**config.mk**
```make
export PLATFORM = asap7
export DESIGN_NAME = hello_mpf_line_writer
export DESIGN_NICKNAME = d
export VERILOG_FILES = /design/src/rtl/hello_mpf_line_writer_pkg.sv /design/src/rtl/hello_mpf_wr_rsp_counter.sv /design/src/rtl/hello_mpf_line_writer.sv
export SDC_FILE = /design/constraint.sdc
export NUM_CORES = 1
export LEC_CHECK = 0
export BUFFER_PORTS_ARGS = -buffer_cell BUFx2_ASAP7_75t_R
export CAP_MARGIN = 15
export CORE_MARGIN = 1.5
export CORE_UTILIZATION = 57
export CORNER = TC
export CTS_CLUSTER_DIAMETER = 8
export DETAILED_ROUTE_END_ITERATION = 10
export PLACE_DENSITY = 0.88
export SLEW_MARGIN = 20
export SYNTH_ARGS = -nofsm -noshare
export SYNTH_HDL_FRONTEND = slang
export SYNTH_SLANG_ARGS = --single-unit
```
**constraint.sdc**
```tcl
# times in ps, capacitances in fF
create_clock -name clk -period 965 [get_ports clk]
set_input_delay 0 -clock clk [delete_from_list [all_inputs] [get_ports clk]]
set_output_delay 0 -clock clk [all_outputs]
set_load 1 [all_outputs]
```
**src/rtl/hello_mpf_line_writer_pkg.sv**
```systemverilog
// Shared types and the line payload generator for the multi-line MPF writer.
package hello_mpf_line_writer_pkg;

    localparam int LINE_CNT_W = 16;
    localparam int LINE_W     = 512;
    localparam int LANE_W     = 64;
    localparam int N_LANES    = LINE_W / LANE_W;

    typedef enum logic [1:0] {
        ST_IDLE  = 2'd0,
        ST_ISSUE = 2'd1,
        ST_DRAIN = 2'd2,
        ST_DONE  = 2'd3
    } t_state;

    typedef logic [LINE_CNT_W-1:0] t_line_cnt;
    typedef logic [LINE_W-1:0]     t_line_data;

    // Every 64-bit lane carries seed + line index (mod 2^64); lane 0 is the low word.
    function automatic t_line_data gen_line_data(input logic [63:0] seed, input logic [63:0] idx);
        t_line_data    data;
        logic [63:0]   lane;
        lane = seed + idx;
        for (int i = 0; i < N_LANES; i++) begin
            data[i*LANE_W +: LANE_W] = lane;
        end
        return data;
    endfunction

endpackage

```
**src/rtl/hello_mpf_wr_rsp_counter.sv**
```systemverilog
// Counts c1 write responses against lines issued; flags responses with nothing outstanding.
module hello_mpf_wr_rsp_counter
    import hello_mpf_line_writer_pkg::*;
#(
    parameter int CNT_W = 16
) (
    input  logic             clk,
    input  logic             reset_n,
    input  logic             clear,
    input  logic [CNT_W-1:0] issued,
    input  logic             c1Rx_wrRsp,
    output logic [CNT_W-1:0] lines_acked,
    output logic             err_unexp_rsp
);

    logic [CNT_W-1:0] acked_q, acked_d;
    logic             err_q,   err_d;

    // Next-state: clear from a new run wins over a response in the same cycle.
    always_comb begin
        acked_d = acked_q;
        err_d   = err_q;
        if (clear) begin
            acked_d = {CNT_W{1'b0}};
            err_d   = 1'b0;
        end else if (c1Rx_wrRsp) begin
            if (acked_q < issued) begin
                acked_d = acked_q + CNT_W'(1);
            end else begin
                err_d = 1'b1;
            end
        end else begin
            acked_d = acked_q;
        end
    end

    // Response count and sticky error registers.
    always_ff @(posedge clk or negedge reset_n) begin
        if (!reset_n) begin
            acked_q <= {CNT_W{1'b0}};
            err_q   <= 1'b0;
        end else begin
            acked_q <= acked_d;
            err_q   <= err_d;
        end
    end

    assign lines_acked   = acked_q;
    assign err_unexp_rsp = err_q;

endmodule

```
**src/rtl/hello_mpf_line_writer.sv**
```systemverilog
// Multi-line cache write engine: issues num_lines writes on c1 TX, then waits for all acks.
module hello_mpf_line_writer
    import hello_mpf_line_writer_pkg::*;
#(
    parameter int CNT_W = 16
) (
    input  logic             clk,
    input  logic             reset_n,
    input  logic             start,
    input  logic [41:0]      base_addr,
    input  logic [CNT_W-1:0] num_lines,
    input  logic [63:0]      seed,
    input  logic             c1TxAlmFull,
    output logic             c1Tx_valid,
    output logic [41:0]      c1Tx_addr,
    output logic [15:0]      c1Tx_mdata,
    output logic [511:0]     c1Tx_data,
    input  logic             c1Rx_wrRsp,
    output logic             busy,
    output logic             done,
    output logic [CNT_W-1:0] lines_acked,
    output logic             err_unexp_rsp
);

    t_state           state_q,  state_d;
    logic [41:0]      base_q,   base_d;
    logic [CNT_W-1:0] num_q,    num_d;
    logic [63:0]      seed_q,   seed_d;
    logic [CNT_W-1:0] issued_q, issued_d;
    logic             valid_q,  valid_d;
    logic [41:0]      addr_q,   addr_d;
    logic [15:0]      mdata_q,  mdata_d;
    t_line_data       data_q,   data_d;
    logic             busy_q,   busy_d;
    logic             done_q,   done_d;
    logic             clear_s;
    logic [CNT_W-1:0] issued_inc_s;
    logic [CNT_W-1:0] lines_acked_s;
    logic             err_s;

    hello_mpf_wr_rsp_counter #(.CNT_W(CNT_W)) u_rsp_counter (
        .clk           (clk),
        .reset_n       (reset_n),
        .clear         (clear_s),
        .issued        (issued_q),
        .c1Rx_wrRsp    (c1Rx_wrRsp),
        .lines_acked   (lines_acked_s),
        .err_unexp_rsp (err_s)
    );

    // FSM next-state and request generation; AlmFull only reaches registers.
    always_comb begin
        state_d      = state_q;
        base_d       = base_q;
        num_d        = num_q;
        seed_d       = seed_q;
        issued_d     = issued_q;
        valid_d      = 1'b0;
        addr_d       = addr_q;
        mdata_d      = mdata_q;
        data_d       = data_q;
        busy_d       = busy_q;
        done_d       = 1'b0;
        clear_s      = 1'b0;
        issued_inc_s = issued_q + CNT_W'(1);
        case (state_q)
            ST_IDLE: begin
                if (start) begin
                    base_d   = base_addr;
                    num_d    = num_lines;
                    seed_d   = seed;
                    issued_d = {CNT_W{1'b0}};
                    clear_s  = 1'b1;
                    busy_d   = 1'b1;
                    if (num_lines == {CNT_W{1'b0}}) begin
                        state_d = ST_DONE;
                    end else begin
                        state_d = ST_ISSUE;
                    end
                end else begin
                    state_d = ST_IDLE;
                end
            end
            ST_ISSUE: begin
                if (!c1TxAlmFull && (issued_q < num_q)) begin
                    valid_d  = 1'b1;
                    addr_d   = base_q + 42'(issued_q);
                    mdata_d  = 16'(issued_q);
                    data_d   = gen_line_data(seed_q, 64'(issued_q));
                    issued_d = issued_inc_s;
                    if (issued_inc_s == num_q) begin
                        state_d = ST_DRAIN;
                    end else begin
                        state_d = ST_ISSUE;
                    end
                end else begin
                    state_d = ST_ISSUE;
                end
            end
            ST_DRAIN: begin
                if (lines_acked_s == num_q) begin
                    state_d = ST_DONE;
                end else begin
                    state_d = ST_DRAIN;
                end
            end
            ST_DONE: begin
                done_d  = 1'b1;
                busy_d  = 1'b0;
                state_d = ST_IDLE;
            end
            default: begin
                busy_d  = 1'b0;
                state_d = ST_IDLE;
            end
        endcase
    end

    // State, latched run parameters and registered request outputs.
    always_ff @(posedge clk or negedge reset_n) begin
        if (!reset_n) begin
            state_q  <= ST_IDLE;
            base_q   <= 42'd0;
            num_q    <= {CNT_W{1'b0}};
            seed_q   <= 64'd0;
            issued_q <= {CNT_W{1'b0}};
            valid_q  <= 1'b0;
            addr_q   <= 42'd0;
            mdata_q  <= 16'd0;
            data_q   <= {LINE_W{1'b0}};
            busy_q   <= 1'b0;
            done_q   <= 1'b0;
        end else begin
            state_q  <= state_d;
            base_q   <= base_d;
            num_q    <= num_d;
            seed_q   <= seed_d;
            issued_q <= issued_d;
            valid_q  <= valid_d;
            addr_q   <= addr_d;
            mdata_q  <= mdata_d;
            data_q   <= data_d;
            busy_q   <= busy_d;
            done_q   <= done_d;
        end
    end

    assign c1Tx_valid    = valid_q;
    assign c1Tx_addr     = addr_q;
    assign c1Tx_mdata    = mdata_q;
    assign c1Tx_data     = data_q;
    assign busy          = busy_q;
    assign done          = done_q;
    assign lines_acked   = lines_acked_s;
    assign err_unexp_rsp = err_s;

endmodule

```
==> flow_metrics.tcl, run 1 <==
set metrics [dict create \
    status "complete, no violations" \
    setup.worst_path.start_class "flip-flop" \
    clk_pin_slew_ps 21 \
    arrival_ps 711 \
    die_h_um 25.18 \
    grt_max_degree 153 \
    synth-seq-cells 282 \
    core_area_um2 484.2 \
    slew_headroom 0.2138 \
    grt_first_pass_wirelength_um 14230 \
    tightest_slew_ps 251.6 \
    cts-htree-levels 1 \
    synthCells 2209 \
    numCtsBuffers 18 \
    drc_errors 0 \
    hold_ws_ps 1.300 \
    crit_type "reg2reg" \
    fmax_mhz 1548 \
    r2r_end "c1Tx_data[508]" \
    clock_latency_ps 95 \
    layout.nets 3366 \
    first_iter_violations 902 \
    cts-root-buf "BUFx8" \
    wirelength_um 10460 \
    vias 26840 \
    dieArea_um2 634.0 \
    yosys.area_share.simple 0.1667 \
    rows 81 \
    hold_violations 0 \
    grt_overflow_total 0 \
    required_ps 1031 \
    critPathCaptureType "flip-flop" \
    finalCritPeriodShare 0.6692 \
    power_density_nw_per_um2 7025 \
    syn_to_final_growth_pct 28.49 \
    r2r_start "issued_q[0]" \
    hold_class "in2reg" \
    ant_nets 0 \
    ios 717 \
    synth_ff_type "DFFASRHQNx1" \
    r2r_cells 11 \
    fin_crit_ps 645.8 \
    portBuffers 716 \
    cts_tree "done" \
    wl_per_cell_um 3.067 \
    post_synth_num_cell_types 43 \
    start_util 0.5792 \
    min_to "seed_q[29]" \
    cts_setup_buffers 0 \
    tns_ps 0 \
    cellLeakagePower_nw 276.8 \
    multiInputGateArea_um2 124.0 \
    fill_cells 1589 \
    cts.sinks 282 \
    hold_buffers 539 \
    netlist_area_um2 280.4 \
    register_area_um2 106.9 \
    async_flop_share 1.000 \
    synthAdderAreaFrac 0.01409 \
    synth_compound_area_frac 0.1629 \
    die_w_um 25.18 \
    first_pass_iters 4 \
    synth_comb_area_leader "buffers and inverters" \
    cts_buffer_depth 3 \
    slew_viol_final 0 \
    yosysSeqAreaShare 0.3812 \
    setup_violations 0 \
    avgSynthCellArea_um2 0.1269 \
    dp_cells 2830 \
    n_antenna_cell 0 \
    ys_warn_count 1 \
    grt_pass1_vias 23240 \
    worstHoldStart "seed[29]" \
    layout.cells.non_filler 3410 \
    drive_gt1_frac 0.5474 \
    path_max_fanout 53 \
    r2r_setup_slack_ps 319 \
    peakVddDrop_uv 3119 \
    dp_hpwl_um 6346 \
    cap_viol_max_count 0 \
    vias_per_cell 7.871 \
    grtUsageTotal 0.1777 \
    place.gp.congestion 0.6262 \
    clock_skew_ps 14.66 \
    synth_xor_xnor_area_share 0.09842 \
    rsz0062_at_grt "false" \
    whs_path_depth 6 \
]
[layer usage]
| metal | vias to the layer above | routed length, um | track usage | part of all wire |
|---|---|---|---|---|
| M1 | 8493 | - | - | - |
| M2 | 13370 | 2612 | 0.3498 | 0.25 |
| M3 | 4095 | 5067 | 0.3748 | 0.48 |
| M4 | 853 | 1922 | 0.07494 | 0.18 |
| M5 | 32 | 832 | 0.07317 | 0.080 |
| M6 | 0 | 22 | 0 | 0.0021 |
| M7 | - | 0 | 0 | 0 |
[state kept, by name, summed over array words and instances (netlist names)]
signal	cells
c1Tx_addr	42
state_q	2
c1Tx_data	64
seed_q	64
done	1
num_q	16
base_q	42
u_rsp_counter.err_unexp_rsp	1
c1Tx_mdata	16
c1Tx_valid	1
u_rsp_counter.lines_acked	16
busy	1
issued_q	16
[critical path, stage by stage (launching register included)]
cell,delay [ps]
DFFASRHQNx1,115
INVx1,57
OA31x2,36
OA211x2,38
OA21x2,27
AOI22x1,14
BUFx3,67
NAND2x1,35
INVx3,56
BUFx3,79
AND3x1,46
AO21x1,17
[layout by cell type (no fill, tap or decap), types with 7 or more instances in the layout]
cell,netlist,final
BUFx2,538,1259
DFFASRHQNx1,282,282
TIEHIx1,1,282
AO21x1,264,264
INVx1,215,214
AND2x2,136,136
NOR2x1,122,122
XNOR2x2,103,103
OA21x2,75,75
XOR2x2,68,68
OR3x1,57,57
AND3x1,44,44
OR4x1,43,43
OR2x2,35,35
NAND2x1,32,32
MAJx2,27,27
OAI21x1,22,22
AOI21x1,19,19
OR5x1,18,18
BUFx16f,0,16
OA211x2,15,15
AND4x1,13,13
AO22x1,12,12
BUFx8,0,8
AOI22x1,7,7
[Yosys cell counts, types with 2 or more instances]
master / n / area (um2)
AOI21x1: 19 / 2.216
AND4x1: 13 / 1.327
OAI22x1: 6 / 0.8748
AND5x1: 6 / 0.6998
OR4x1: 43 / 4.389
OR3x1: 57 / 4.986
OR2x2: 35 / 3.062
AO221x1: 5 / 0.7290
INVx2: 2 / 0.1166
BUFx2: 538 / 39.22
OR5x1: 18 / 2.100
XOR2x2: 68 / 10.91
OA31x2: 2 / 0.4374
AO32x1: 5 / 0.5832
NAND2x1: 32 / 2.799
NOR2x1: 122 / 10.67
AOI211x1: 6 / 1.050
AOI221x1: 2 / 0.4082
AO31x2: 2 / 0.4666
OA22x2: 4 / 0.5832
XNOR2x2: 103 / 16.52
OAI21x1: 22 / 2.566
MAJx2: 27 / 3.543
AND3x1: 44 / 3.849
NAND3x1: 5 / 0.8019
AOI22x1: 7 / 1.021
OA21x2: 75 / 7.655
DFFASRHQNx1: 282 / 106.9
AND2x2: 136 / 11.90
AO21x1: 264 / 23.09
OA211x2: 15 / 1.750
INVx1: 215 / 9.404
BUFx3: 7 / 0.6124
AO22x1: 12 / 1.575
FAx1: 2 / 0.4082
[cell type report]
| class | count | area share |
|---|---|---|
| Sequential cell | 282 | 0.2967 |
| Tap cell | 162 | 0.01311 |
| Clock buffer | 24 | 0.01793 |
| Timing Repair Buffer | 1273 | 0.2643 |
| Inverter | 217 | 0.02650 |
| Clock inverter | 7 | 0.003116 |
| Tie cell | 282 | 0.03423 |
| Multi-Input combinational cell | 1163 | 0.3441 |
[logic make-up after synthesis]
group / count (synthesis)
buffers and inverters: 763
and+or+nand+nor: 512
AOI/OAI and AO/OA: 450
DFF: 282
xor gates and xnor gates: 172
adders and majority gates: 29
other: 1
[how the worst max path moves through the flow]
stage           startpoint              to  slack [ps]  cells past startpoint
6_report       issued_q[0]  c1Tx_data[508]         319                     11
3_5_place_dp   issued_q[0]  c1Tx_data[465]         359                     11
4_1_cts        issued_q[1]  c1Tx_data[498]         357                     11
3_3_place_gp   issued_q[0]  c1Tx_data[465]         370                     11
2_1_floorplan  issued_q[0]  c1Tx_data[498]         473                     14
5_1_grt        issued_q[0]  c1Tx_data[465]         317                     11
[through the flow]
stage | instance area [um2] | utilization | total power, mW | setup WS [ps]
floorplan | 292.7 | - | 1.802 | 472.7
global placement | 310.8 | 0.6419 | 2.043 | 370.0
detailed placement | 310.8 | 0.6419 | 2.070 | 359.3
CTS | 357.8 | 0.7389 | 2.443 | 357.5
global route | 360.3 | 0.7441 | 2.584 | 316.8
finish | 360.3 | 0.7441 | 2.531 | 319.2
[report_power, final]
part | leakage (nW) | total, mW | switching (mW) | internal, mW
Combinational | 218 | 1.51 | 0.713 | 0.795
Clock | 10.9 | 0.281 | 0.136 | 0.145
Sequential | 47.6 | 0.742 | 0.195 | 0.547
Note: power is estimated with default switching activity, not from simulation.
==> inputs of run 2 (changes only) <==
Settings changed: CORE_UTILIZATION 57 to 53, PLACE_DENSITY 0.88 to 0.83.
Clock period 965 ps to 665 ps, I/O delays scaled along.
==> run 2 against run 1 <==
Net effect: clock skew down 1.6 ps; the flow now finishes with violations (negative hold slack); wire length decreased by 10%; worst hold slack got worse by 1.7 ps; maximum frequency grew 8.3%; core utilization decreased by 5.2 points.
==> flow_metrics.tcl, run 2 (synthesis results as in run 1) <==
set metrics [dict create \
    clk_pin_slew_ps 17 \
    tightest_slew_ps 264.7 \
    pwr-share-clk 0.111 \
    dpl_worst_slack_ps 84.99 \
    grt_first_pass_wirelength_um 13540 \
    grtUsageTotal 0.1587 \
    peakVddDrop_uv 3264 \
    dieArea_um2 676.1 \
    cts_buffer_depth 3 \
    arrival_ps 660 \
    rsz0062_at_grt "false" \
    final_area_um2 360.1 \
    finalCritPeriodShare 0.8966 \
    slew_headroom 0.1727 \
    cts-root-buf "BUFx8" \
    r2r_setup_slack_ps 69 \
    status "finished, violations left" \
    setup_violations 0 \
    layout.nets 3389 \
    p_int_mw 2.143 \
    fmax_mhz 1677 \
    setup.worst_path.start_class "flip-flop" \
    cellLeakagePower_nw 274.9 \
    worstSetupStartpoint "issued_q[1]" \
    cts_setup_buffers 0 \
    crit_type "reg2reg" \
    critPathCaptureType "flip-flop" \
    dp_hpwl_um 6334 \
    numCtsBuffers 18 \
    pwr-share-seq 0.292 \
    r2r_end "c1Tx_data[498]" \
    cpPeakStageDelay_ps 72 \
    p_sw_mw 1.449 \
    critPathSlowestCell "OR3x1" \
    hold_violations 3 \
    syn_to_final_growth_pct 28.39 \
    cap_viol_max_count 0 \
    drive_gt1_frac 0.5505 \
    first_pass_iters 5 \
    violations "negative hold slack" \
    r2r_start "issued_q[1]" \
    layout.cells.non_filler 3438 \
    grt_max_degree 128 \
    fin_crit_ps 596.2 \
    place_area_um2 311.8 \
    clock_latency_ps 92 \
    ant_nets 0 \
    crit_cells 12 \
    grt_pass1_vias 22460 \
    cp_top_family "simple AND/OR/NAND/NOR gates" \
    endpoint "c1Tx_data[498]" \
    worst_slack_ps 68.78 \
    place.gp.congestion 0.5871 \
    die_h_um 26.00 \
    hold_class "in2async" \
    slew_viol_final 0 \
    core_area_um2 520.5 \
    ios 717 \
    dp_cells 2844 \
    die_w_um 26.00 \
    required_ps 729 \
    vias_per_cell 7.281 \
    path_max_fanout 11 \
    fill_cells 2046 \
    crit_chain "BUFx3 -> INVx1 -> FAx1 -> MAJx2 -> MAJx2 -> OA211x2 -> OR3x1 -> AO21x1 -> OR3x1 -> OR5x1 -> XOR2x2 -> AO21x1" \
    hold_ws_ps -0.4186 \
    grt_overflow_total 0 \
    mostFrequentLayoutCell "BUFx2" \
    tns_ps 0 \
    wirelength_um 9374 \
    crit_buf_inv 2 \
    final_cell_mix "BUFx2, DFFASRHQNx1, TIEHIx1, AO21x1, INVx1" \
    drc_errors 0 \
    power_frac_comb 0.597 \
    portBuffers 716 \
    cts-htree-levels 1 \
    cts_tree "done" \
    clock_skew_ps 13.07 \
    cts.sinks 282 \
    wl_per_cell_um 2.727 \
    rows 84 \
    n_antenna_cell 0 \
    vias 25030 \
    swShare 0.4035 \
    first_iter_violations 627 \
    power_density_nw_per_um2 9978 \
    start_util 0.5388 \
    r2r_cells 12 \
]
[run 2: cell types whose count changed in the layout (fill, tap and decap cells not counted), moves of 2 or more]
cell,change
BUFx24,-5
INVx8,+2
BUFx2,+19
INVx5,+2
BUFx8,-2
BUFx3,+7
[run 2: final cells by class]
type | instances | area (um2) | area share
clock inverter | 9 | 1.021 | 0.002835
multi-input combinational | 1163 | 124.0 | 0.3444
sequential | 282 | 106.9 | 0.2969
tie | 282 | 12.33 | 0.03426
tap | 168 | 4.899 | 0.01361
clock buffer | 21 | 6.036 | 0.01676
timing repair buffer | 1296 | 95.32 | 0.2647
inverter | 217 | 9.550 | 0.02652
[run 2: metrics by stage]
step | utilization | power [mW]
after floorplan | - | 2.615
after global placement | 0.5990 | 2.967
after detailed placement | 0.5990 | 3.000
after CTS | 0.6913 | 3.541
after global routing | 0.6917 | 3.694
final | 0.6917 | 3.592
[run 2: worst min path at each step]
| stage | start | to | slack (ps) |
|---|---|---|---|
| floorplan | reset_n | base_q[0] | -21 |
| global placement | reset_n | c1Tx_addr[28] | 19 |
| detailed placement | reset_n | base_q[26] | 20 |
| CTS | base_addr[20] | base_q[20] | 0.1 |
| global route | seed[12] | seed_q[12] | 0.4 |
| finish | reset_n | base_q[1] | -0.4 |
[run 2: per-layer routing]
layer / wire length, um / part of all wire / GRT usage / vias up
M4: 1367 / 0.15 / 0.04338 / 577
M6: 0 / 0 / 0 / 0
M1: - / - / - / 8538
M2: 2708 / 0.29 / 0.3277 / 13090
M5: 586 / 0.063 / 0.05105 / 0
M3: 4711 / 0.50 / 0.3488 / 2832
M7: 0 / 0 / 0 / -
[run 2: worst reg2reg max path: stages (launching register included)]
cell and delay [ps]:
DFFASRHQNx1 56, BUFx3 31, INVx1 51, FAx1 50, MAJx2 39, MAJx2 33
OA211x2 39, OR3x1 32, AO21x1 52, OR3x1 74, OR5x1 60, XOR2x2 36
AO21x1 19
[run 2: power by group through the flow]
stage / sequential [mW] / clock, mW / combinational (mW)
after floorplan: 0.975 / 0 / 1.64
after global placement: 1.04 / 0 / 1.93
after detailed placement: 1.05 / 0 / 1.95
after global routing: 1.06 / 0.408 / 2.23
after CTS: 1.04 / 0.394 / 2.11
final: 1.05 / 0.399 / 2.14
[run 2: timing repair]
action / CTS / global route
hold buffers: 561 / 3
setup endpoints to repair: 0 / 0
hold endpoints to repair: 221 / 12
==> inputs of run 3 (changes only) <==
--- a/config.mk
+++ b/config.mk
@@ -14,5 +14,5 @@
 export DETAILED_ROUTE_END_ITERATION = 10
 export PLACE_DENSITY = 0.83
-export SLEW_MARGIN = 20
+export SKIP_CTS_REPAIR_TIMING = 1
 export SYNTH_ARGS = -nofsm -noshare
 export SYNTH_HDL_FRONTEND = slang
==> constraint.sdc (replaced) <==
# times in ps, capacitances in fF
create_clock -name clk -period 665 [get_ports clk]
set_input_delay 0 -clock clk [delete_from_list [all_inputs] [get_ports clk]]
set_output_delay 0 -clock clk [all_outputs]
set_load 2 [all_outputs]
==> run 3 against run 2 <==
Net effect: the run now ends clean; worst hold slack improved by 2.8 ps; sequential share of layout area about the same; cell count about the same; wire length increased by 1.3%; total power increased by 5.6%; critical path type unchanged.
==> flow_metrics.tcl, run 3 (synthesis results as in run 1) <==
set metrics [dict create \
    wl_per_cell_um 2.759 \
    crit_type "reg2reg" \
    fin_crit_ps 596.5 \
    clock_latency_ps 92 \
    r2r_end "c1Tx_data[498]" \
    grt_pass1_vias 18760 \
    cts-htree-levels 1 \
    grtUsageTotal 0.1321 \
    place.gp.congestion 0.5871 \
    setup_violations 0 \
    hold_ws_ps 2.393 \
    drc_errors 0 \
    die_w_um 26.00 \
    cts.sinks 282 \
    portBuffers 716 \
    top_usage_layer "M2" \
    required_ps 729 \
    r2r_start "issued_q[1]" \
    multiInputGateArea_um2 124.0 \
    rsz0062_at_grt "false" \
    cts-root-buf "BUFx8" \
    vias 25170 \
    r2r_cells 12 \
    hold_violations 0 \
    grt_max_degree 128 \
    m2_usage 0.2962 \
    clock_skew_ps 12.17 \
    cap_viol_max_count 0 \
    slew_viol_final 0 \
    min_to "base_q[17]" \
    critPathCaptureType "flip-flop" \
    slew_headroom 0.1012 \
    mostFrequentLayoutCell "BUFx2" \
    fill_cells 2030 \
    dp_hpwl_um 6334 \
    whs_path_depth 6 \
    hold_class "in2reg" \
    status "complete, no violations" \
    numCtsBuffers 18 \
    grt_overflow_total 0 \
    syn_to_final_growth_pct 28.44 \
    first_iter_violations 737 \
    fmax_mhz 1676 \
    setup.worst_path.start_class "flip-flop" \
    n_antenna_cell 0 \
    finalCritPeriodShare 0.8971 \
    total_power_mw 3.792 \
    ios 717 \
    gr-usage-m3 0.2694 \
    crit_chain "BUFx3 -> INVx1 -> FAx1 -> MAJx2 -> MAJx2 -> OA211x2 -> OR3x1 -> AO21x1 -> OR3x1 -> OR5x1 -> XOR2x2 -> AO21x1" \
    grt_first_pass_wirelength_um 11310 \
    utilization 0.6920 \
    core_area_um2 520.5 \
    cpPeakStageDelay_ps 73 \
    peakVddDrop_uv 3371 \
    final_cell_mix "BUFx2, DFFASRHQNx1, TIEHIx1, AO21x1, INVx1" \
    arrival_ps 661 \
    start_util 0.5388 \
    drive_gt1_frac 0.5507 \
    vias_per_cell 7.318 \
    first_pass_iters 4 \
    dieArea_um2 676.1 \
    tightest_slew_ps 287.6 \
    rows 84 \
    cts_buffer_depth 3 \
    path_max_fanout 11 \
    layout.cells.non_filler 3440 \
    power_density_nw_per_um2 10530 \
    tns_ps 0 \
    use_m4 0.04207 \
    cts_tree "done" \
    ant_nets 0 \
    r2r_setup_slack_ps 68 \
    dp_cells 2844 \
    layout.nets 3391 \
    register_area_um2 106.9 \
    die_h_um 26.00 \
    critPathSlowestCell "OR3x1" \
    cellLeakagePower_nw 275.0 \
    clk_pin_slew_ps 21 \
    wirelength_um 9492 \
    worstHoldStart "base_addr[17]" \
]
## run 3: worst max-delay path, delay by kind of cell, from the launching register on
| family | cells | cell delay [ps] |
|---|---|---|
| xor+xnor | 1 | 36 |
| flops | 1 | 56 |
| buf+inv | 2 | 81 |
| simple gates | 3 | 163 |
| fa+ha+maj | 3 | 122 |
| compound gates | 3 | 109 |
## run 3: routing by layer
layer | share of wire | wire length, um
M5 | 0.060 | 571
M6 | 0 | 0
M3 | 0.51 | 4839
M4 | 0.14 | 1359
M7 | 0.00032 | 3
M2 | 0.29 | 2718
## run 3: report_power, final
group / internal (mW) / switching, mW / total (mW)
combinational: 1.15 / 1.19 / 2.34
clock: 0.201 / 0.198 / 0.399
sequential: 0.793 / 0.257 / 1.05
total: 2.15 / 1.64 / 3.79
## run 3: worst max path at each step
stage | start | endpoint | slack, ps | cells past startpoint
4_1_cts | issued_q[1] | c1Tx_data[498] | 82 | 12
6_report | issued_q[1] | c1Tx_data[498] | 68 | 12
3_3_place_gp | issued_q[1] | c1Tx_data[498] | 95 | 12
2_1_floorplan | issued_q[0] | c1Tx_data[498] | 173 | 14
5_1_grt | issued_q[1] | c1Tx_data[498] | 55 | 12
3_5_place_dp | issued_q[1] | c1Tx_data[498] | 85 | 12
## run 3: final cells by class
class / instances / area share
clock inverters: 9 / 0.002833
clock buffers: 21 / 0.01676
inverters: 217 / 0.02651
flip-flops and latches: 282 / 0.2968
multi-input cells: 1163 / 0.3442
tie cells: 282 / 0.03424
repair buffers: 1298 / 0.2650
well taps: 168 / 0.01360
## run 3: through the flow
stage	area, um2	setup WS [ps]
floorplan	292.7	172.7
global placement	311.8	94.97
detailed placement	311.8	84.99
CTS	318.8	81.97
global route	360.2	54.74
finish	360.2	68.46
